### config.mk
export PLATFORM = ihp-sg13g2
export DESIGN_NAME = ovl_win_check_mc
export DESIGN_NICKNAME = d
export VERILOG_FILES = /design/src/rtl/ovl_win_check_mc.sv
export SDC_FILE = /design/constraint.sdc
export NUM_CORES = 1
export LEC_CHECK = 0
export ABC_AREA = 1
export BUFFER_PORTS_ARGS = -buffer_cell sg13g2_buf_2
export CORE_ASPECT_RATIO = 2
export CORE_MARGIN = 20
export CORE_UTILIZATION = 30
export DETAILED_ROUTE_END_ITERATION = 16
export PLACE_DENSITY = 0.54
export SYNTH_ARGS = -nofsm -noshare
export SYNTH_HDL_FRONTEND = slang
export SYNTH_SLANG_ARGS = --single-unit
### constraint.sdc
create_clock -name clock -period 1.43 [get_ports clock]
set_clock_uncertainty 0.1 [all_clocks]
set_input_delay 0.143 -clock clock [delete_from_list [all_inputs] [get_ports clock]]
set_output_delay 0.143 -clock clock [all_outputs]
set_load 0.01 [all_outputs]
### src/rtl/ovl_win_check_mc.sv
// Multi-channel window checker: each channel watches its slice of test_expr between start/end events.
// Latency: fire/err_code are registered one cycle after the deciding sample; viol_count follows fire by one cycle.
// Backpressure: none; enable=0 freezes every channel in place.
module ovl_win_check_mc #(
  parameter int WIDTH    = 4,
  parameter int CHANNELS = 2,
  parameter int MODE     = 0,
  parameter int MAX_WIN  = 8,
  parameter int CNT_W    = 8
) (
  input  logic                      clock,
  input  logic                      reset,
  input  logic                      enable,
  input  logic [CHANNELS-1:0]       start_event,
  input  logic [CHANNELS-1:0]       end_event,
  input  logic [CHANNELS*WIDTH-1:0] test_expr,
  output logic [CHANNELS-1:0]       fire,
  output logic [2*CHANNELS-1:0]     err_code,
  output logic [CHANNELS-1:0]       win_open,
  output logic [CNT_W-1:0]          viol_count
);

  localparam int TMR_W = (MAX_WIN > 0) ? $clog2(MAX_WIN + 1) : 1;
  localparam int PW    = $clog2(CHANNELS + 1);
  localparam int SUM_W = CNT_W + PW;

  typedef enum logic {IDLE = 1'b0, OPEN = 1'b1} state_t;

  logic [CHANNELS-1:0]   fire_nxt;
  logic [2*CHANNELS-1:0] err_nxt;

  for (genvar i = 0; i < CHANNELS; i++) begin : g_ch
    state_t             state_q, state_d;
    logic [WIDTH-1:0]   ref_q, ref_d;
    logic [TMR_W-1:0]   tmr_q, tmr_d;
    logic               chg_q, chg_d;
    logic [WIDTH-1:0]   sample;
    logic               mismatch;
    logic [TMR_W-1:0]   tmr_inc;
    logic               tmo;
    logic               fire_c;
    logic [1:0]         err_c;

    assign sample   = test_expr[i*WIDTH +: WIDTH];
    assign mismatch = (sample != ref_q);
    assign tmr_inc  = tmr_q + 1'b1;
    assign tmo      = (MAX_WIN > 0) && (tmr_inc == TMR_W'(MAX_WIN));

    always_ff @(posedge clock) begin
      if (reset) begin
        state_q <= IDLE;
        ref_q   <= '0;
        tmr_q   <= '0;
        chg_q   <= 1'b0;
      end else begin
        state_q <= state_d;
        ref_q   <= ref_d;
        tmr_q   <= tmr_d;
        chg_q   <= chg_d;
      end
    end

    // Priority inside an open window: value violation, then close, then timeout.
    always_comb begin
      state_d = state_q;
      ref_d   = ref_q;
      tmr_d   = tmr_q;
      chg_d   = chg_q;
      fire_c  = 1'b0;
      err_c   = 2'b00;
      case (state_q)
        IDLE: begin
          if (enable && start_event[i]) begin
            ref_d   = sample;
            tmr_d   = '0;
            chg_d   = 1'b0;
            state_d = OPEN;
          end
        end
        OPEN: begin
          if (enable) begin
            if (MODE == 0 && mismatch) begin
              fire_c  = 1'b1;
              err_c   = 2'b01;
              state_d = IDLE;
            end else if (end_event[i]) begin
              if (MODE != 0 && !(chg_q || mismatch)) begin
                fire_c = 1'b1;
                err_c  = 2'b11;
              end
              state_d = IDLE;
            end else if (tmo) begin
              fire_c  = 1'b1;
              err_c   = 2'b10;
              state_d = IDLE;
            end else begin
              tmr_d = (MAX_WIN > 0) ? tmr_inc : tmr_q;
              chg_d = chg_q | mismatch;
            end
          end
        end
        default: state_d = IDLE;
      endcase
    end

    assign fire_nxt[i]        = fire_c;
    assign err_nxt[2*i +: 2]  = err_c;
    assign win_open[i]        = (state_q == OPEN);
  end

  logic [PW-1:0]    pop;
  logic [SUM_W-1:0] sum;
  localparam logic [SUM_W-1:0] SAT = SUM_W'({CNT_W{1'b1}});

  always_comb begin
    pop = '0;
    for (int k = 0; k < CHANNELS; k++) pop = pop + PW'(fire[k]);
  end

  assign sum = SUM_W'(viol_count) + SUM_W'(pop);

  always_ff @(posedge clock) begin
    if (reset) begin
      fire       <= '0;
      err_code   <= '0;
      viol_count <= '0;
    end else begin
      fire       <= fire_nxt;
      err_code   <= err_nxt;
      viol_count <= (sum > SAT) ? {CNT_W{1'b1}} : sum[CNT_W-1:0];
    end
  end

endmodule

* Word level (Yosys, flattened, before mapping) *
Cells that the tools add are included.

cells by class
  $add $sub $neg = 4
  $lt $le $gt $ge = 1
  equality and inequality tests = 14
  muxes and demuxes = 37
  bitwise logic cells = 3
  reductions and logical operators = 10

operator list
  operator               count
  $mux W4                10
  $mux W1                20
  $ne A2 B2 Y1 const B   10
  $pmux W4 S2            2
  $reduce_and A5 Y1      2
  $reduce_or A5 Y1       2
  $add A8 B2 Y9          1
  $gt A9 B8 Y1 const B   1
  $add A4 B1 Y4 const B  2
  $eq A4 B4 Y1 const B   2
  $mux W8                1
  $ne A4 B4 Y1           2
  $reduce_or A3 Y1       2
  $mux W2                2
  $pmux W1 S2            2
  $reduce_and A2 Y1      2
  $not A1 Y1             3
  $add A1 B1 Y2          1
  $logic_and A1 B1 Y1    2

word-level totals
  register bits = 32
  bits of input ports = 15

* Longest topological paths before layout *
Gate-level depths: netlist (run 1).

  depth in word-level cells = 7
  depth in mapped cells = 10
  mapped depth without buffers = 10

* Least setup slack after synthesis (run 1) *
OpenSTA, ideal clock, no wires.

  path kind = reg2reg
  start = register fire[0]
  end = register viol_count[0]
  arrival = 1,028 ps
  required time = 1,204 ps
  slack = 175 ps
  stages on the path, launching flop included = 7
  period minus slack after synthesis = 1,255 ps
  cells stage by stage = dfrbpq_1 -> nor2_2 -> o21ai_1 -> nand4_1 -> nor3_2 -> nand3_1 -> a21oi_1

between the ends
  word-level cells in the longest chain between the ends = 4

RTL lines
  item                      line  text
  start: declaration        17    output logic [CHANNELS-1:0] fire,
  start signal: assignment  128   fire <= fire_nxt;
  $add A1 B1 Y2 (*)         117   for (int k = 0; k < CHANNELS; k++) pop = pop + PW'(fire[k]);
  $add A8 B2 Y9 (*)         120   assign sum = SUM_W'(viol_count) + SUM_W'(pop);
  $gt A9 B8 Y1              130   viol_count <= (sum > SAT) ? {CNT_W{1'b1}} : sum[CNT_W-1:0];
  $mux W8 (*)               130
  end signal: assignment    130
  end: declaration          20    output logic [CNT_W-1:0] viol_count

Mark *: on every way between the ends. The rest lies on a longest branch, timed or not.
A chain may end at the register's enable or synchronous reset.

* Worst setup path after layout (run 1) *
  start = register viol_count[0]
  end = register viol_count[2]

between the ends
  word-level cells in the longest chain between the ends = 3

RTL lines
  item               line
  $add A8 B2 Y9 (*)  120
  $gt A9 B8 Y1       130
  $mux W8 (*)        130

Marked as above.

==> results of run 1 <==
cell usage in the layout, fill, tap and decap left out, drive strengths merged, types with 2 or more instances in the layout:
cell / count
nand3: 7
a21oi: 23
nor2b: 5
nand3b: 2
nand2: 24
xnor2: 9
o21ai: 16
nor2: 20
xor2: 4
tiehi: 32
nor3: 8
buf: 48
dfrbpq: 32
inv: 24
where the power goes:
part	switching (mW)	total [mW]	internal (mW)
clock network	0.195	0.425	0.229
registers	0.00908	1.25	1.24
logic	0.0602	0.102	0.0422
total	0.264	1.77	1.51
cell type report:
class,instances,area share (%)
clock buffers,9,3.71
repair buffers,40,10.0
tie cells,32,6.59
multi-input cells,121,31.5
flip-flops and latches,32,44.5
inverters,24,3.71
metal layers:
layer / GRT usage, % / wire (um) / share of wire [%] / up-vias
Metal5: 0 / 0 / 0 / -
Metal4: 0 / 31 / 0.65 / 0
Metal3: 4.91 / 1770 / 37 / 9
Metal2: 11.4 / 2960 / 62 / 493
Metal1: - / - / - / 734
sequential cells by signal, indices dropped and copies added, names as in the netlist:
signal / cells
g_ch.state_q: 2
err_code: 4
viol_count: 8
fire: 2
g_ch.tmr_q: 8
g_ch.ref_q: 8
worst max-delay path, cell delays in order (launching register included):
cell      delay [ns]
dfrbpq_1        0.21
nor2_2          0.05
o21ai_1         0.14
nand4_1         0.17
nor3_2          0.14
nand3_1         0.25
a21oi_1         0.12
kinds of logic (layout without fill, tap and decap cells):
logic type	Yosys count	in the layout	synth area share, %
simple gates	69	69	19.8
compound gates	39	39	12.3
flops	32	32	54.7
buf+inv	31	73	6.33
xor+xnor	13	13	6.59
other cells	1	32	0.253
timing repair:
| action | CTS | global route |
|---|---|---|
| endpoints found under the hold margin | 3 | 0 |
| hold buffers | 1 | 0 |
| gates resized for setup | 0 | 0 |
through the flow:
stage | hold WS [ns] | util, % | setup WS (ns) | cells | total power, mW
4_1_cts | 0.0195 | 38.8 | 0.117 | 258 | 1.79
3_5_place_dp | 0.172 | 37.2 | 0.130 | 248 | 1.36
6_report | 0.0282 | 38.8 | 0.128 | 258 | 1.77
3_3_place_gp | 0.168 | 37.2 | 0.177 | 248 | 1.36
2_1_floorplan | 0.155 | - | 0.175 | 216 | 1.32
5_1_grt | 0.0110 | 38.8 | 0.00289 | 258 | 1.84
worst paths after layout:
kind / slack, ns / from / endpoint
hold / removal: 0.03 / end_event[0] / err_code[1]
setup reg to reg: 0.13 / viol_count[0] / viol_count[2]
setup / recovery: 0.13 / viol_count[0] / viol_count[2]
hold reg to reg: 0.18 / g_ch[0].tmr_q[3] / g_ch[0].tmr_q[3]
==> flow_summary.json, run 1 <==
{
  "grt_max_degree": 9,
  "antenna_cells": 0,
  "clk_pin_slew_ns": 0.04,
  "drive_gt1_share_pct": 15.9,
  "synth_area_um2": 2860,
  "path_class": "register to register",
  "synth.distinct_cells": 19,
  "synth_most_common_cell": "dfrbpq_1",
  "die_height_um": 178,
  "period_needed_ns": 1.30,
  "p_leak_nw": 352,
  "grt_pass1_vias": 1269,
  "rows": 35,
  "worstSetupEndpointType": "register",
  "initial_utilization_pct": 31.5,
  "final_hold_viol_count": 0,
  "hold_depth": 3,
  "synth_cells": 185,
  "setup_viol": 0,
  "drv_fanout": 0,
  "fillers": 614,
  "grt_overflow": 0,
  "cts_sinks": 32,
  "min-delay-path-class": "input port to register",
  "cts_buffers": 9,
  "drt_pass1_iterations": 4,
  "cp_data_arrival_time_ns": 1.29,
  "ys.flop_type": "dfrbpq_1",
  "required_ns": 1.42,
  "cts_tree": "done",
  "ys_seq_area_share_pct": 54.7,
  "power_density_nw_per_um2": 503,
  "drt_iter0_drc": 67,
  "clk_latency_ns": 0.22,
  "path_max_fanout": 6,
  "status": "finished, final reports clean",
  "cts_setup_buffers": 0,
  "place_hpwl_um": 3930,
  "synth_commonest_cells": "32 x dfrbpq_1, 24 x inv_1, 24 x nand2_1",
  "rsz0062_at_grt": "false",
  "vias_per_cell": 4.79,
  "taps": 0,
  "ir_drop_mv": 2.17,
  "worst-r2r-cell-count": 6,
  "vias": 1236,
  "synth_top_area_share_pct": 54.7,
  "die_w_um": 109,
  "register_area_um2": 1570,
  "core_area_um2": 9080,
  "drv_cap": 0,
  "dieArea_um2": 19400,
  "cts_max_level": 3,
  "synthToLayoutAreaGrowth_pct": 23.0,
  "antenna_left": 0,
  "tns_ns": 0,
  "gp_congestion": 0.509,
  "fin_nets": 275,
  "numPortBuffers": 30,
  "max_freq_mhz": 768,
  "wirelength_um": 4760,
  "pin_count": 31,
  "clk_path_buf_depth": 2,
  "maxSlewHeadroom_pct": 90.5,
  "cts_root_buffer": "buf_4",
  "track_usage_pct": 3.84,
  "placed_area_um2": 3380,
  "synthTopCellsByArea": "dfrbpq_1 55%, a21oi_1 7.3%, nand2_1 6.1%",
  "synth.avg_cell_area_um2": 15.5,
  "timing.final.crit_share_pct": 91.1,
  "drc": 0,
  "finalMaxSlewViolations": 0,
  "ys_warn_count": 1,
  "antenna_found_initial": 0,
  "grt_pass1_wl_um": 7750,
  "yosysTopAreaCell": "dfrbpq_1",
  "fin_area_um2": 3520,
  "startpoint_type": "register",
  "max_slew.worst_pin.slew_ns": 0.238,
  "synth.ff_latch_count": 32,
  "multi_input_comb_area_um2": 1110,
  "wl_per_cell_um": 18.4
}
Power figures use the tool's default switching activity.
==> inputs of run 2 (changes only) <==
==> constraint.sdc (replaced) <==
create_clock -name clock -period 1.5 [get_ports clock]
set_clock_uncertainty 0.1 [all_clocks]
set_input_delay 0.15 -clock clock [delete_from_list [all_inputs] [get_ports clock]]
set_output_delay 0.15 -clock clock [all_outputs]
set_load 0.01 [all_outputs]
==> run 2 against run 1 <==
  * First-iteration DRC count shrank 28%
  * Clock power shrank 3%
  * Routed wire length grew 4.3%
  * Register-to-register slack is essentially flat
  * Utilization shrank 0.34 points
  * Maximum frequency shrank 4.3%
  * Hold slack lost 0.015 ns
  * Global-route usage grew 0.070 points
  * Final cell count shrank 1.2%
  * Sequential power shrank 5%
  * Via count grew 0.32%
  * Critical endpoint is now viol_count[4]
  * Largest cell class unchanged
  * Largest power group unchanged
==> flow_summary.json, run 2 (synthesis results as in run 1) <==
{
  "rsz0062_at_grt": "false",
  "period_needed_ns": 1.36,
  "drc": 0,
  "finalMaxSlewViolations": 0,
  "place_hpwl_um": 4110,
  "setup_slack_ns": 0.140,
  "drt_iter0_drc": 48,
  "wl_per_cell_um": 19.5,
  "crit_slowest_cell": "nand3_1",
  "drv_cap": 0,
  "setup_viol": 0,
  "gp_congestion": 0.509,
  "path_class": "register to register",
  "cts_tree": "done",
  "placed_area_um2": 3360,
  "vias": 1240,
  "track_usage_pct": 3.91,
  "synthToLayoutAreaGrowth_pct": 21.9,
  "vias_per_cell": 4.86,
  "totalPowerFinal_mw": 1.70,
  "dieArea_um2": 19400,
  "p_leak_nw": 355,
  "clk_pin_slew_ns": 0.04,
  "max_stage_delay_ns": 0.26,
  "wirelength_um": 4970,
  "numPortBuffers": 30,
  "drv_fanout": 0,
  "finalNonFillerCells": 255,
  "antenna_left": 0,
  "grt_pass1_wl_um": 7940,
  "final_cell_mix": "32 x dfrbpq_1, 32 x tiehi, 30 x buf_2",
  "cp_data_arrival_time_ns": 1.35,
  "grt_overflow": 0,
  "crit_chain": "nor2_2 > o21ai_1 > nand4_1 > nor3_2 > nand3_1 > a21oi_1",
  "dpl_worst_slack_ns": 0.131,
  "grt_pass1_vias": 1252,
  "status": "finished, final reports clean",
  "antenna_cells": 0,
  "antenna_found_initial": 0,
  "path_max_fanout": 6,
  "die_height_um": 178,
  "startpoint_type": "register",
  "timing.final.crit_share_pct": 90.7,
  "max_slew.worst_pin.slew_ns": 0.259,
  "clk_path_buf_depth": 2,
  "clk_latency_ns": 0.22,
  "fin_nets": 272,
  "fin_hold_ws_ns": 0.0133,
  "final_util_pct": 38.5,
  "cts_setup_buffers": 0,
  "cts_max_level": 3,
  "cts_root_buffer": "buf_4",
  "power_density_nw_per_um2": 486,
  "min-delay-path-class": "input port to register",
  "drive_gt1_share_pct": 16.1,
  "rows": 35,
  "taps": 0,
  "die_w_um": 109,
  "initial_utilization_pct": 31.5,
  "cts_hold_buf": 0,
  "final_hold_viol_count": 0,
  "pin_count": 31,
  "drt_pass1_iterations": 4,
  "ir_drop_mv": 2.53,
  "core_area_um2": 9080,
  "required_ns": 1.49,
  "cts_buffers": 9,
  "maxSlewHeadroom_pct": 89.7,
  "tns_ns": 0,
  "cts_sinks": 32,
  "dpl.cell_count": 246,
  "fin_area_um2": 3490,
  "grt_max_degree": 9,
  "cts_resized": 0,
  "worstSetupEndpointType": "register",
  "reg.largest.list": "g_ch.ref_q (8), g_ch.tmr_q (8), viol_count (8)",
  "max_freq_mhz": 735
}
run 2: cell types whose count changed in the layout (fill, tap and decap cells not counted), sizes merged:
| cell | before | now |
|---|---|---|
| dlygate4sd3 | 1 | 0 |
| buf | 48 | 46 |
run 2: cell type report:
class	count	area (um2)
fillers	612	5590
flip-flops and latches	32	1570
multi-input cells	121	1110
repair buffers	37	323
tie cells	32	232
clock buffers	9	131
inverters	24	131
run 2: final timing paths:
| path | depth (start not counted) | from | end | slack, ns |
|---|---|---|---|---|
| worst min-delay path | 2 | reset | g_ch[1].tmr_q[2] | 0.01 |
| worst max register to register | 6 | fire[0] | viol_count[4] | 0.14 |
| worst min register to register | 2 | g_ch[0].tmr_q[3] | g_ch[0].tmr_q[3] | 0.18 |
| worst max-delay path | 6 | fire[0] | viol_count[4] | 0.14 |
run 2: report_power, final:
| group | internal, mW | switching, mW | total, mW |
|---|---|---|---|
| combinational | 0.0384 | 0.0575 | 0.0959 |
| clock | 0.219 | 0.195 | 0.414 |
| sequential | 1.18 | 0.00910 | 1.19 |
run 2: layer usage:
metal	up-vias	track usage, %	routed length, um	share of wire, %
Metal5	-	0	0	0
Metal4	0	0	54	1.1
Metal3	16	4.57	1740	35
Metal2	493	12.2	3170	64
Metal1	731	-	-	-
run 2: critical path: cells and delay by family (launching register included):
| kind | cells | cell delay [ns] |
|---|---|---|
| compound gates | 2 | 0.29 |
| simple gates | 4 | 0.63 |
| flops | 1 | 0.21 |
==> inputs of run 3 (changes only) <==
--- a/config.mk
+++ b/config.mk
@@ -11,6 +11,7 @@
 export CORE_MARGIN = 20
 export CORE_UTILIZATION = 30
 export DETAILED_ROUTE_END_ITERATION = 16
+export HOLD_SLACK_MARGIN = 0.08
 export PLACE_DENSITY = 0.54
 export SYNTH_ARGS = -nofsm -noshare
 export SYNTH_HDL_FRONTEND = slang
==> run 3 against run 2 <==
  * Routed wire length up 1.4%
  * Final cell count up 4.3%
  * Sequential share of layout area down 2.3 points
  * Final area up 5.4%
  * Critical path type is now input port to register
  * Largest power group unchanged
==> flow_summary.json, run 3 (synthesis results as in run 1) <==
{
  "status": "finished, final reports clean",
  "crit_top_cell": "nand2_1",
  "rows": 35,
  "clk_path_buf_depth": 2,
  "pin_count": 31,
  "synthToLayoutAreaGrowth_pct": 28.4,
  "worst-r2r-cell-count": 6,
  "grt_pass1_vias": 1286,
  "combinationalPowerShare_pct": 6.7,
  "tns_ns": 0,
  "grt_pass1_wl_um": 7980,
  "fillers": 606,
  "gp_congestion": 0.509,
  "crit_start": "test_expr[5]",
  "crit_slowest_cell": "dlygate4sd3_1",
  "core_area_um2": 9080,
  "wl_per_cell_um": 18.9,
  "swShare_pct": 15.3,
  "setup_viol": 0,
  "reg2reg_slack_ns": 0.14,
  "cts_max_level": 3,
  "dieArea_um2": 19400,
  "cts_root_buffer": "buf_4",
  "critical_path.endpoint": "g_ch[1].tmr_q[3]",
  "timing.final.crit_share_pct": 91.1,
  "clk_pin_slew_ns": 0.03,
  "reg2reg_from": "fire[0]",
  "cp.depth": 10,
  "worstSetupEndpointType": "register",
  "drv_cap": 0,
  "clock_power_share_pct": 24.0,
  "antenna_cells": 0,
  "cts_buffers": 9,
  "max_freq_mhz": 732,
  "max_stage_delay_ns": 0.36,
  "p_switching_uw": 263,
  "cts_tree": "done",
  "wirelength_um": 5030,
  "cts_sinks": 32,
  "die_w_um": 109,
  "max_slew.worst_pin.slew_ns": 0.262,
  "crit_chain": "dlygate4sd3_1 > buf_2 > xnor2_1 > nand2_1 > nor3_2 > nand2_1 > nand2_1 > nand2_1 > o21ai_1 > nor2_1",
  "drt_iter0_drc": 50,
  "crit_buf_inv": 2,
  "ir_drop_mv": 2.47,
  "antenna_left": 0,
  "fin_nets": 283,
  "place_hpwl_um": 4110,
  "final_hold_viol_count": 0,
  "startpoint_type": "input port",
  "drt_pass1_iterations": 4,
  "antenna_found_initial": 0,
  "clk_latency_ns": 0.22,
  "drv_fanout": 0,
  "vias_per_cell": 4.86,
  "vias": 1294,
  "register_area_um2": 1570,
  "cp_data_arrival_time_ns": 1.37,
  "setup_slack_ns": 0.133,
  "seq_power_share_pct": 69.3,
  "dpl_worst_slack_ns": 0.131,
  "path_max_fanout": 4,
  "die_height_um": 178,
  "required_ns": 1.50,
  "grt_overflow": 0,
  "power_density_nw_per_um2": 466,
  "multi_input_comb_area_um2": 1120,
  "taps": 0,
  "maxSlewHeadroom_pct": 89.6,
  "power.internal_mw": 1.45,
  "p_leak_nw": 346,
  "initial_utilization_pct": 31.5,
  "drive_gt1_share_pct": 15.8,
  "drc": 0,
  "track_usage_pct": 3.90,
  "path_class": "input port to register",
  "min-delay-path-class": "input port to register",
  "r2r-end": "viol_count[4]",
  "final_cell_mix": "32 x dfrbpq_1, 32 x tiehi, 30 x buf_2",
  "min_from": "enable",
  "grt_max_degree": 9,
  "period_needed_ns": 1.37,
  "reg.largest.list": "g_ch.ref_q (8), g_ch.tmr_q (8), viol_count (8)",
  "rsz0062_at_grt": "false",
  "finalMaxSlewViolations": 0,
  "numPortBuffers": 30,
  "path_delay_family": "simple AND/OR/NAND/NOR gates"
}
[run 3: metrics by stage]
step | hold slack (ns) | util [%] | power [mW] | cells | cell area (um2)
2_1_floorplan | 0.155 | - | 1.26 | 216 | 3090
3_3_place_gp | 0.166 | 37.0 | 1.30 | 246 | 3360
3_5_place_dp | 0.168 | 37.0 | 1.30 | 246 | 3360
4_1_cts | 0.129 | 40.4 | 1.73 | 266 | 3670
5_1_grt | 0.156 | 40.5 | 1.77 | 266 | 3680
6_report | 0.134 | 40.5 | 1.72 | 266 | 3680
[run 3: how the worst min path moves through the flow]
stage | to | slack (ns) | cells past startpoint
after floorplan | g_ch[0].tmr_q[3] | 0.15 | 2
after global placement | g_ch[0].tmr_q[3] | 0.17 | 2
after detailed placement | g_ch[0].tmr_q[3] | 0.17 | 2
after CTS | err_code[0] | 0.13 | 5
after global routing | err_code[1] | 0.16 | 5
final | err_code[0] | 0.13 | 5
[run 3: area by class of cell]
type	instances	area share (%)
inverter	24	3.55
tie	32	6.31
sequential	32	42.6
timing repair buffer	48	13.7
clock buffer	9	3.55
multi-input combinational	121	30.3
[run 3: metal layers]
layer / vias up / routed length [um] / track usage (%)
Metal2: 522 / 3100 / 12.2
Metal1: 753 / - / -
Metal3: 19 / 1810 / 4.57
Metal5: - / 0 / 0
Metal4: 0 / 126 / 0
[run 3: timing repair]
action,CTS,global route
hold buffers,11,0
endpoints found under the hold margin,13,0
endpoints found under the setup margin,0,4
setup buffers,0,0
gates resized for setup,0,1
[run 3: power groups by stage]
stage | Clock, mW | Combinational [mW] | Sequential [mW]
finish | 0.412 | 0.114 | 1.19
global route | 0.449 | 0.129 | 1.19
CTS | 0.427 | 0.114 | 1.19
detailed placement | 0 | 0.0966 | 1.20
global placement | 0 | 0.0959 | 1.20
floorplan | 0 | 0.0607 | 1.20
[run 3: worst register-to-register path: cells and delay by family (launching register included)]
family	cells	stage delay, ns
AOI/OAI and AO/OA	2	0.29
and+or+nand+nor	4	0.64
DFF	1	0.21
